[src/rtl/switch_debouncer.sv]
// Two-flop synchroniser plus tick-sampled debounce for the board switches.
// Produces the clean switch bus and one-cycle rise/fall pulses per bit.
module switch_debouncer #(
  parameter int WIDTH        = 16,
  parameter int TICK_DIV     = 1000,
  parameter int STABLE_TICKS = 4,
  parameter int SYNC_STAGES  = 2
) (
  input  logic             clk,
  input  logic             rst_n,
  input  logic [WIDTH-1:0] sw_raw,
  output logic [WIDTH-1:0] sw_clean,
  output logic [WIDTH-1:0] sw_rise,
  output logic [WIDTH-1:0] sw_fall,
  output logic             tick
);

  localparam int DW = (TICK_DIV > 1) ? $clog2(TICK_DIV) : 1;
  localparam int CW = $clog2(STABLE_TICKS + 1);
  localparam logic [DW-1:0] DIV_LAST = DW'(TICK_DIV - 1);
  localparam logic [CW-1:0] CNT_LAST = CW'(STABLE_TICKS - 1);

  logic [WIDTH-1:0] sync_q [SYNC_STAGES];
  logic [WIDTH-1:0] sync;
  logic [DW-1:0]    div_cnt;
  logic [CW-1:0]    cnt [WIDTH];

  always_ff @(posedge clk) begin
    if (!rst_n) begin
      for (int s = 0; s < SYNC_STAGES; s++) sync_q[s] <= '0;
    end else begin
      sync_q[0] <= sw_raw;
      for (int s = 1; s < SYNC_STAGES; s++) sync_q[s] <= sync_q[s-1];
    end
  end

  assign sync = sync_q[SYNC_STAGES-1];

  always_ff @(posedge clk) begin
    if (!rst_n) begin
      div_cnt <= '0;
      tick    <= 1'b0;
    end else begin
      tick    <= (div_cnt == DIV_LAST);
      div_cnt <= (div_cnt == DIV_LAST) ? '0 : div_cnt + 1'b1;
    end
  end

  // A bit flips only after STABLE_TICKS consecutive disagreeing samples;
  // any agreeing sample in between restarts its count.
  always_ff @(posedge clk) begin
    if (!rst_n) begin
      sw_clean <= '0;
      sw_rise  <= '0;
      sw_fall  <= '0;
      for (int i = 0; i < WIDTH; i++) cnt[i] <= '0;
    end else begin
      sw_rise <= '0;
      sw_fall <= '0;
      if (tick) begin
        for (int i = 0; i < WIDTH; i++) begin
          if (sync[i] == sw_clean[i]) begin
            cnt[i] <= '0;
          end else if (cnt[i] == CNT_LAST) begin
            sw_clean[i] <= sync[i];
            sw_rise[i]  <= sync[i];
            sw_fall[i]  <= ~sync[i];
            cnt[i]      <= '0;
          end else begin
            cnt[i] <= cnt[i] + 1'b1;
          end
        end
      end
    end
  end

endmodule

[config.mk]
export PLATFORM = ihp-sg13g2
export DESIGN_NAME = switch_debouncer
export DESIGN_NICKNAME = d
export VERILOG_FILES = /design/src/rtl/switch_debouncer.sv
export SDC_FILE = /design/constraint.sdc
export NUM_CORES = 1
export LEC_CHECK = 0
export BUFFER_PORTS_ARGS = -buffer_cell sg13g2_buf_2
export CAP_MARGIN = 20
export CORE_MARGIN = 20
export CORE_UTILIZATION = 40
export CTS_CLUSTER_DIAMETER = 80
export DETAILED_ROUTE_END_ITERATION = 16
export MAX_ROUTING_LAYER = Metal4
export PLACE_DENSITY = 0.64
export SLEW_MARGIN = 5
export SYNTH_ARGS = -nofsm -noshare
export SYNTH_HDL_FRONTEND = slang
export SYNTH_SLANG_ARGS = --single-unit
[constraint.sdc]
create_clock -name clk -period 1.1 [get_ports clk]
set_input_delay 0 -clock clk [delete_from_list [all_inputs] [get_ports clk]]
set_output_delay 0 -clock clk [all_outputs]
set_load 0.01 [all_outputs]
# Word-level counts from Yosys, hierarchy flattened
# Memories as Yosys holds them, arrays and structs flattened.
# Index checks and enable logic that the tools add are counted.
[totals] word_cells=511 memories=2 latch_bits=0 reg_bits=59 rom_bits=0 ramBits=80 out_inout_bits=49 input_bits=18
[classes] n_eq_ne=33 n_div=0 add_sub_neg=17 mul=0 bitwise=100 n_shift=0 order_cmp=0 n_reduce_logical=33 n_mux=276
[mem_list] memory="cnt" words=16 width=3 read_ports=16 rd_ports_with_merged_regs=0 wr=16 line="26" rtl="logic [CW-1:0] cnt [WIDTH];"
[mem_list] memory="sync_q" words=2 width=16 read_ports=2 rd_ports_with_merged_regs=0 wr=2 line="23" rtl="logic [WIDTH-1:0] sync_q [SYNC_STAGES];"
[ops] op="$mux W1" count=226
[ops] op="$mux W3" count=48
[ops] op="$reduce_or A4 Y1" count=16
[ops] op="$not A1 Y1" count=50
[ops] op="$or A1 B1 Y1" count=50
[ops] op="$add A3 B1 Y3 const B" count=16
[ops] op="$eq A3 B2 Y1 const B" count=16
[ops] op="$reduce_and A3 Y1" count=16
[ops] op="$mux W16" count=2
[ops] op="$eq A1 B1 Y1" count=16
[ops] op="$add A10 B1 Y10 const B" count=1
[ops] op="$eq A10 B10 Y1 const B" count=1
[ops] op="$reduce_or A2 Y1" count=1

# Longest topological paths before layout
# Gate-level depths: netlist (run 1).
[depth] ltp_word=8 depth_mapped=5 depth_no_buf=4

# Least setup slack after synthesis (run 1)
# No wires, ideal clock.
[synth_timing] path_type="register -> register" startpoint="register tick" endpoint="register sw_clean[15]" required_ns=0.983 period_less_slack_ns=0.871 path_slack_ns=0.229 arrival_ns=0.754 path_stages_with_launch=6 setup_ns=0.117 path_cell_list="dfrbpq_1 inv_2 buf_4 nor3_1 mux2_1 and2_1"
[synth_via] elab_chain_cells=1
[synth_rtl] item="start: declaration" line="15" rtl="output logic tick"
[synth_rtl] item="start signal: assignment" line="44" rtl="tick <= (div_cnt == DIV_LAST);"
[synth_rtl] item="$reduce_and A3 Y1 (no line)"
[synth_rtl] item="end signal: indexed assignment" line="65" rtl="sw_clean[i] <= sync[i];"
[synth_rtl] item="end: declaration" line="12" rtl="output logic [WIDTH-1:0] sw_clean,"
# Every way passes these cells.
# A chain may end at the register's enable or synchronous reset.

# Worst setup path after layout (run 1)
[layout_timing] startpoint="register tick" endpoint="output tick"
# No word-level cell between the ends.

==> impl_metrics.yaml, run 1 <==
global_route:
  groute.usage.overall_pct: 8.074
  grt_overflow: 0
  grt_pass1_wl_um: 28710
  grt_max_degree: 17
  antenna_found_initial: 0
  grt_pass1_vias: 4643
setup_path:
  cp-end-kind: "output pin"
  arrival_ns: 1.00
  critical-path-max-stage-delay_ns: 0.19
  path_cells: "buf_4, buf_4, buf_4, buf_8"
  required_ns: 1.10
  r2r_cells: 6
  critPathMaxFanout: 8
  path_class: "reg2out"
  timing.rr.start: "tick"
  path_common_cell: "buf_4"
  crit_path_start: "tick"
  worst_setup_path_start_kind: "flip-flop"
  critPathSlowestCell: "dfrbpq_1"
cts:
  cts_setup_buffers: 0
  cts_root_buf: "buf_8"
  htree_levels: 5
  clockBufferDepth: 3
  cts.reportedPaths.clkPinSlew_ns: 0.02
  cts_tree: "done"
  cts.sinks: 139
  cts_buffers: 49
  insertion_delay_ns: 0.38
timing:
  setup_viol: 0
  skew_ns: 0.01961
  rsz0062_at_grt: "false"
  relSlewSlack_pct: 91.60
  hold_violations: 0
  slew_viol_final: 0
  setup_tns_ns: 0
  fanout_violations: 1
  whs_ns: 0.1536
  tightest_slew_ns: 0.2107
  finalCritPeriodShare_pct: 90.59
  fin_crit_ns: 0.9965
  max_clock_freq_mhz: 1004
routing:
  drtIter0Drc: 175
  wl_per_cell_um: 20.59
  drt-pass1-iter-count: 4
  drc: 0
  route.antenna.remaining_nets: 0
  vias: 4447
  vias_per_cell: 5.153
  route.metal4.wl_um: 211
  dr_wl_metal3_um: 7672
  drt_wl_total_um: 17770
  routed.top_layer: "Metal4"
  wl_metal2_um: 9888
die:
  start_util_pct: 41.65
  die_x_um: 204.7
  core_um2: 26060
  num_rows: 42
  pin_count: 67
  die_h_um: 204.7
  taps: 0
  die_area_um2: 41910
synth:
  synthFlopType: "dfrbpq_1"
  synth.most_common_cell: "dfrbpq_1"
  synth_top_area_share_pct: 62.74
  synth-compound-area-share_pct: 6.101
  ys_warn_count: 1
  ys_types: 29
  synth-simple-area-share_pct: 22.80
  synth-xor-area-share_pct: 1.739
  yosys.area.top_type: "dfrbpq_1"
  ys_seq_area_share_pct: 62.74
  syn_area_um2: 10850
  synthMuxAreaShare_pct: 3.009
  synth_comb_area_leader: "simple AND/OR/NAND/NOR gates"
  avgSynthCellArea_um2: 19.14
  synth_seq_cells: 139
  yosys-top-cells-area: "dfrbpq_1, nand2_1, and2_1, a21oi_1, mux2_1"
  syn_inst: 567
  synth_commonest_cells: "dfrbpq_1, nand2_1, and2_1"
power_and_ir_drop:
  power_density_nw_per_um2: 924.0
  finalPower_mw: 13.32
  peakVddDrop_v: 0.02149
  p_leak_nw: 818.6
flow_run:
  cap_violations: 0
final_layout:
  multiInputGateArea_um2: 3652
  nets: 872
  n_fill_cell: 1406
  area_growth_syn_to_layout_pct: 32.80
  finish.utilization_pct: 55.30
  drive_above_1_share_pct: 15.06
  layout.area.seq_um2: 6809
  antenna_cells: 0
placement:
  gp_congestion: 0.6468
  dp_hpwl_um: 13120
  io_buffers: 66
outcome:
  failed_checks: "max-fanout violations"
  status: "finished, violations left"
worst_hold_path:
  hold_class: "in2reg"
  min-delay-start: "sw_raw[13]"
  hold_depth: 3
[state kept, by name, indices dropped and copies added, names as in the netlist]
name and count:
cnt 48, sync_q 32, sw_clean 16, sw_fall 16, sw_rise 16, div_cnt 10
tick 1
[cell families after synthesis]
logic type	after synthesis
mux	18
xor+xnor	13
compound gates	71
simple gates	273
buf+inv	52
flops	139
other cells	1
[power breakdown]
part	switching (mW)	internal [mW]
logic	0.144	0.101
clock network	1.79	4.34
registers	0.0257	6.92
total	1.96	11.4
[stage by stage]
stage / cells / area, µm² / setup slack [ns]
after global routing: 863 / 14410 / 0.003194
after detailed placement: 786 / 12530 / 0.1136
final: 863 / 14410 / 0.1035
after CTS: 863 / 14380 / 0.01787
after floorplan: 705 / 11860 / 0.2292
after global placement: 786 / 12530 / 0.1546
[final timing paths]
| kind | end | slack, ns |
|---|---|---|
| worst max-delay path | tick | 0.10 |
| worst min-delay path | sync_q[0][13] | 0.15 |
| worst max register to register | sw_clean[10] | 0.12 |
| worst min register to register | sync_q[0][31] | 0.25 |
[worst max-delay path, delay by kind of cell (launching register included)]
| kind | cells | cell delay, ns |
|---|---|---|
| buffers and inverters | 4 | 0.43 |
| DFF | 1 | 0.19 |
[what timing repair did]
action	in CTS	in global routing
pin swaps	0	0
hold buffers	17	0
setup endpoints to repair	1	7
resized for setup	2	6
endpoints found under the hold margin	21	0
[cells in the final DEF, fill, tap and decap left out]
master,Yosys,layout
buf_8,0,35
and2_1,46,46
a21oi_1,41,41
or3_1,2,2
nor2b_1,4,4
a22oi_1,2,2
buf_4,4,3
nor4_2,4,4
and3_1,5,5
buf_2,12,69
nand2_1,58,58
buf_1,10,33
o21ai_1,24,24
nand3_1,17,17
nor3_1,24,24
a21o_1,4,4
buf_16,0,16
nand2b_1,30,30
nor4_1,28,28
tiehi,1,139
dfrbpq_1,139,139
xnor2_1,10,10
nand3b_1,4,4
inv_1,24,35
mux2_1,18,18
nand4_1,11,11
inv_2,2,2
nor2_1,33,33
xor2_1,3,3
or2_1,6,6
nand2_2,1,1
dlygate4sd3_1,0,17
[layout make-up]
cell class / instances / area share, %
inverters: 26 / 1.007
tie cells: 139 / 6.999
clock inverters: 11 / 0.4154
clock buffers: 49 / 10.44
flip-flops and latches: 139 / 47.24
repair buffers: 124 / 8.560
multi-input cells: 375 / 25.34
[metal layers]
| metal | GRT usage (%) | vias to the layer above |
|---|---|---|
| Metal1 | - | 2484 |
| Metal2 | 14.65 | 1920 |
| Metal3 | 9.213 | 43 |
| Metal4 | 0.03160 | 0 |
| Metal5 | - | - |
Power figures use the tool's default switching activity.
==> run 2, diff against run 1 <==
PLACE_DENSITY = default   (was 0.64)
==> impl_metrics.yaml, run 2 (synthesis results as in run 1) <==
placement:
  dp_hpwl_um: 13100
  io_buffers: 66
  gp_congestion: 0.6391
  place_inst: 791
timing:
  finalCritPeriodShare_pct: 88.75
  fanout_violations: 1
  rsz0062_at_grt: "false"
  tightest_slew_ns: 0.2541
  slew_viol_final: 0
  max_clock_freq_mhz: 1024
  setup_tns_ns: 0
  relSlewSlack_pct: 89.87
  fin_crit_ns: 0.9762
  hold_violations: 0
  setup_viol: 0
  skew_ns: 0.006984
routing:
  vias: 4475
  wl_per_cell_um: 20.57
  drt_wl_total_um: 17900
  vias_per_cell: 5.144
  route.antenna.remaining_nets: 0
  drt-pass1-iter-count: 4
  drc: 0
  drtIter0Drc: 166
die:
  die_h_um: 204.7
  die_x_um: 204.7
  num_rows: 42
  taps: 0
  pin_count: 67
  die_area_um2: 41910
  core_um2: 26060
  start_util_pct: 41.65
cts:
  cts_buffers: 49
  insertion_delay_ns: 0.37
  htree_levels: 5
  clockBufferDepth: 3
  cts_root_buf: "buf_8"
  cts.sinks: 139
  cts_tree: "done"
  cts.reportedPaths.clkPinSlew_ns: 0.03
global_route:
  grt_overflow: 0
  grt_pass1_vias: 4762
  grt_pass1_wl_um: 29280
  groute.usage.overall_pct: 8.264
  antenna_found_initial: 0
  grt_max_degree: 17
setup_path:
  crit_path_end: "tick"
  critPathMaxFanout: 7
  path_class: "reg2out"
  r2r_cells: 4
  ff2ff_setup_slack_ns: 0.13
  critPathSlowestCell: "dfrbpq_1"
  worst_setup_path_start_kind: "flip-flop"
  arrival_ns: 0.98
  crit_buf_inv: 3
  crit_cells: 3
  critical-path-max-stage-delay_ns: 0.18
  regToRegEndpoint: "div_cnt[9]"
  path_cells: "buf_1, buf_2, buf_2"
  critical-path-top-delay-family: "buffers and inverters"
  timing.rr.start: "div_cnt[7]"
  required_ns: 1.10
  path_common_cell: "buf_2"
  cp-end-kind: "output pin"
  crit_path_start: "tick"
final_layout:
  antenna_cells: 0
  regMostFlops: "cnt"
  reg_top3: "cnt x48, sync_q x32"
  stdcell_count: 870
  drive_above_1_share_pct: 15.29
  final_cell_mix: "dfrbpq_1, tiehi, buf_2"
  largest_reg_flops: 48
  area_growth_syn_to_layout_pct: 33.13
  nets: 879
power_and_ir_drop:
  p_leak_nw: 817.9
  power_density_nw_per_um2: 924.6
  peakVddDrop_v: 0.01545
flow_run:
  cap_violations: 0
worst_hold_path:
  hold_class: "in2reg"
outcome:
  status: "finished, violations left"
  failed_checks: "max-fanout violations"
## run 2: metrics by stage
step                      setup slack [ns]  util (%)  area (µm²)  power, mW  hold slack [ns]
after global routing               0.03083     55.44       14450      13.74           0.1237
after global placement              0.1740     48.22       12570      7.203           0.1575
final                               0.1238     55.44       14450      13.36           0.1549
after detailed placement           0.09139     48.25       12580      7.211           0.1578
after CTS                          0.02103     55.38       14430      13.44           0.1348
after floorplan                     0.2292         -       11860      7.140          0.09128
## run 2: layer usage
metal | wire [µm] | global-route usage, % | vias to the layer above
Metal3 | 7525 | 9.246 | 48
Metal5 | 0 | - | -
Metal1 | - | - | 2505
Metal4 | 184 | 0.01053 | 0
Metal2 | 10190 | 15.25 | 1922
## run 2: repair_timing
action                                  4_1_cts  5_1_grt
hold buffers                                 18        0
hold endpoints to repair                     28        0
endpoints found under the setup margin        0        2
setup buffers                                 0        1
gates resized for setup                       0        1
## run 2: cell type report
cell class / count / area (µm²)
fillers: 1395 / 11610
flip-flops and latches: 139 / 6809
multi-input cells: 375 / 3652
clock buffers: 49 / 1504
repair buffers: 131 / 1270
tie cells: 139 / 1009
inverters: 26 / 145.2
clock inverters: 11 / 59.88
## run 2: report_power, final
group          switching [mW]  internal (mW)
sequential             0.0270           6.92
clock                    1.82           4.34
combinational           0.147          0.109
## run 2: how the worst min path moves through the flow
stage	startpoint	end	cells past startpoint	slack, ns
after floorplan	sw_raw[0]	sync_q[0][0]	1	0.09
after global placement	sw_raw[14]	sync_q[0][14]	2	0.16
after detailed placement	sw_raw[5]	sync_q[0][5]	2	0.16
after CTS	sw_raw[11]	sync_q[0][11]	3	0.13
after global routing	sw_raw[11]	sync_q[0][11]	3	0.12
final	sw_raw[11]	sync_q[0][11]	3	0.15
## run 2: worst min-delay path, stage by stage
cell and delay [ns]:
dlygate4sd3_1 0.36, buf_2 0.07, and2_1 0.06
==> run 3, diff against run 2 <==
CORE_ASPECT_RATIO = 0.6   (was default)
==> impl_metrics.yaml, run 3 (synthesis results as in run 1) <==
cts:
  cts_buffers: 49
  cts.sinks: 139
  htree_levels: 5
  clockBufferDepth: 3
  cts_setup_buffers: 0
  cts.reportedPaths.clkPinSlew_ns: 0.03
  cts_tree: "done"
  insertion_delay_ns: 0.36
  cts_root_buf: "buf_8"
global_route:
  groute.usage.overall_pct: 8.402
  grt_overflow: 0
  grt_max_degree: 17
  use_metal3_pct: 8.871
  grt_pass1_wl_um: 30640
  grt_pass1_vias: 4746
  grt.busiest_layer: "Metal2"
  metal4_usage_pct: 0
  antenna_found_initial: 0
  use_metal2_pct: 16.19
timing:
  slew_viol_final: 0
  skew_ns: 0.005898
  setup_viol: 0
  setup_ws_ns: 0.09661
  fin_crit_ns: 1.003
  max_clock_freq_mhz: 996.6
  rsz0062_at_grt: "false"
  fanout_violations: 1
  tightest_slew_ns: 0.2443
  relSlewSlack_pct: 90.26
  finalCritPeriodShare_pct: 91.22
  setup_tns_ns: 0
  hold_violations: 0
routing:
  vias: 4469
  vias_per_cell: 5.149
  drt-pass1-iter-count: 4
  drc: 0
  route.antenna.remaining_nets: 0
  wl_per_cell_um: 21.46
  drt_wl_total_um: 18630
  drtIter0Drc: 173
die:
  die_area_um2: 42340
  start_util_pct: 41.01
  die_x_um: 252.7
  num_rows: 33
  taps: 0
  core_um2: 26460
  pin_count: 67
  die_h_um: 167.6
final_layout:
  largest_reg_flops: 48
  nets: 877
  n_fill_cell: 1434
  design_area_um2: 14510
  area_growth_syn_to_layout_pct: 33.70
  antenna_cells: 0
  final_cell_mix: "dfrbpq_1, tiehi, buf_2"
  stdcell_count: 868
  reg_top3: "cnt x48, sync_q x32"
  drive_above_1_share_pct: 16.01
  regMostFlops: "cnt"
setup_path:
  required_ns: 1.35
  path_class: "reg2reg"
  worst_setup_path_start_kind: "flip-flop"
  critPathSlowestCell: "mux2_1"
  critPathMaxFanout: 7
  critical-path-max-stage-delay_ns: 0.20
  path_cells: "inv_2, buf_8, buf_1, nor3_1, mux2_1, and2_1"
  cp-end-kind: "flip-flop"
  arrival_ns: 1.25
worst_hold_path:
  hold_class: "in2reg"
power_and_ir_drop:
  peakVddDrop_v: 0.01184
  p_leak_nw: 837.2
  power_density_nw_per_um2: 919.8
placement:
  place_inst: 789
  dpl_cell_area_um2: 12630
  dp_slack_ns: 0.07924
  io_buffers: 66
  gp_congestion: 0.6365
  dp_hpwl_um: 13740
flow_run:
  cap_violations: 0
outcome:
  status: "finished, violations left"
  failed_checks: "max-fanout violations"
-- run 3: changes by cell type in the layout (fill, tap and decap cells not counted), sizes merged --
| cell | previous run | this run |
|---|---|---|
| dlygate4sd3 | 18 | 19 |
| buf | 162 | 159 |
-- run 3: timing repair --
item,4_1_cts,5_1_grt
endpoints found under the hold margin,26,0
resized for setup,0,2
setup endpoints to repair,0,3
hold buffers,19,0
-- run 3: cell type report --
| type | count | area (µm²) | share of cell area (%) |
|---|---|---|---|
| clock buffers | 49 | 1504 | 10.37 |
| clock inverters | 11 | 59.88 | 0.4126 |
| inverters | 26 | 145.2 | 1.000 |
| multi-input cells | 375 | 3652 | 25.17 |
| flip-flops and latches | 139 | 6809 | 46.92 |
| tie cells | 139 | 1009 | 6.952 |
| repair buffers | 129 | 1332 | 9.177 |
-- run 3: through the flow --
stage / utilization [%] / total power [mW] / hold slack [ns]
global route: 54.83 / 13.74 / 0.1324
finish: 54.83 / 13.35 / 0.1615
detailed placement: 47.74 / 7.212 / 0.1569
floorplan: - / 7.140 / 0.09128
CTS: 54.82 / 13.43 / 0.1387
global placement: 47.74 / 7.204 / 0.1566
-- run 3: layer usage --
metal	wire, µm	vias to the layer above
Metal1	-	2490
Metal2	10990	1910
Metal3	7338	69
Metal4	299	0
Metal5	0	-
-- run 3: final timing paths --
| path | from | end | slack (ns) | cells after the start |
|---|---|---|---|---|
| max | tick | sw_clean[15] | 0.1 | 6 |
| min | sw_raw[3] | sync_q[0][3] | 0.16 | 3 |
| min reg2reg | sync_q[0][5] | sync_q[0][21] | 0.26 | 1 |
| max reg2reg | tick | sw_clean[15] | 0.1 | 6 |
-- run 3: power by group --
part	internal (mW)	switching, mW
Sequential	6.92	0.0266
Combinational	0.111	0.148
Clock	4.33	1.81
-- run 3: critical path, delay by kind of cell (launching register included) --
kind / cells / cell delay [ns]
DFF: 1 / 0.18
muxes: 1 / 0.20
and+or+nand+nor: 2 / 0.22
buffers and inverters: 3 / 0.29
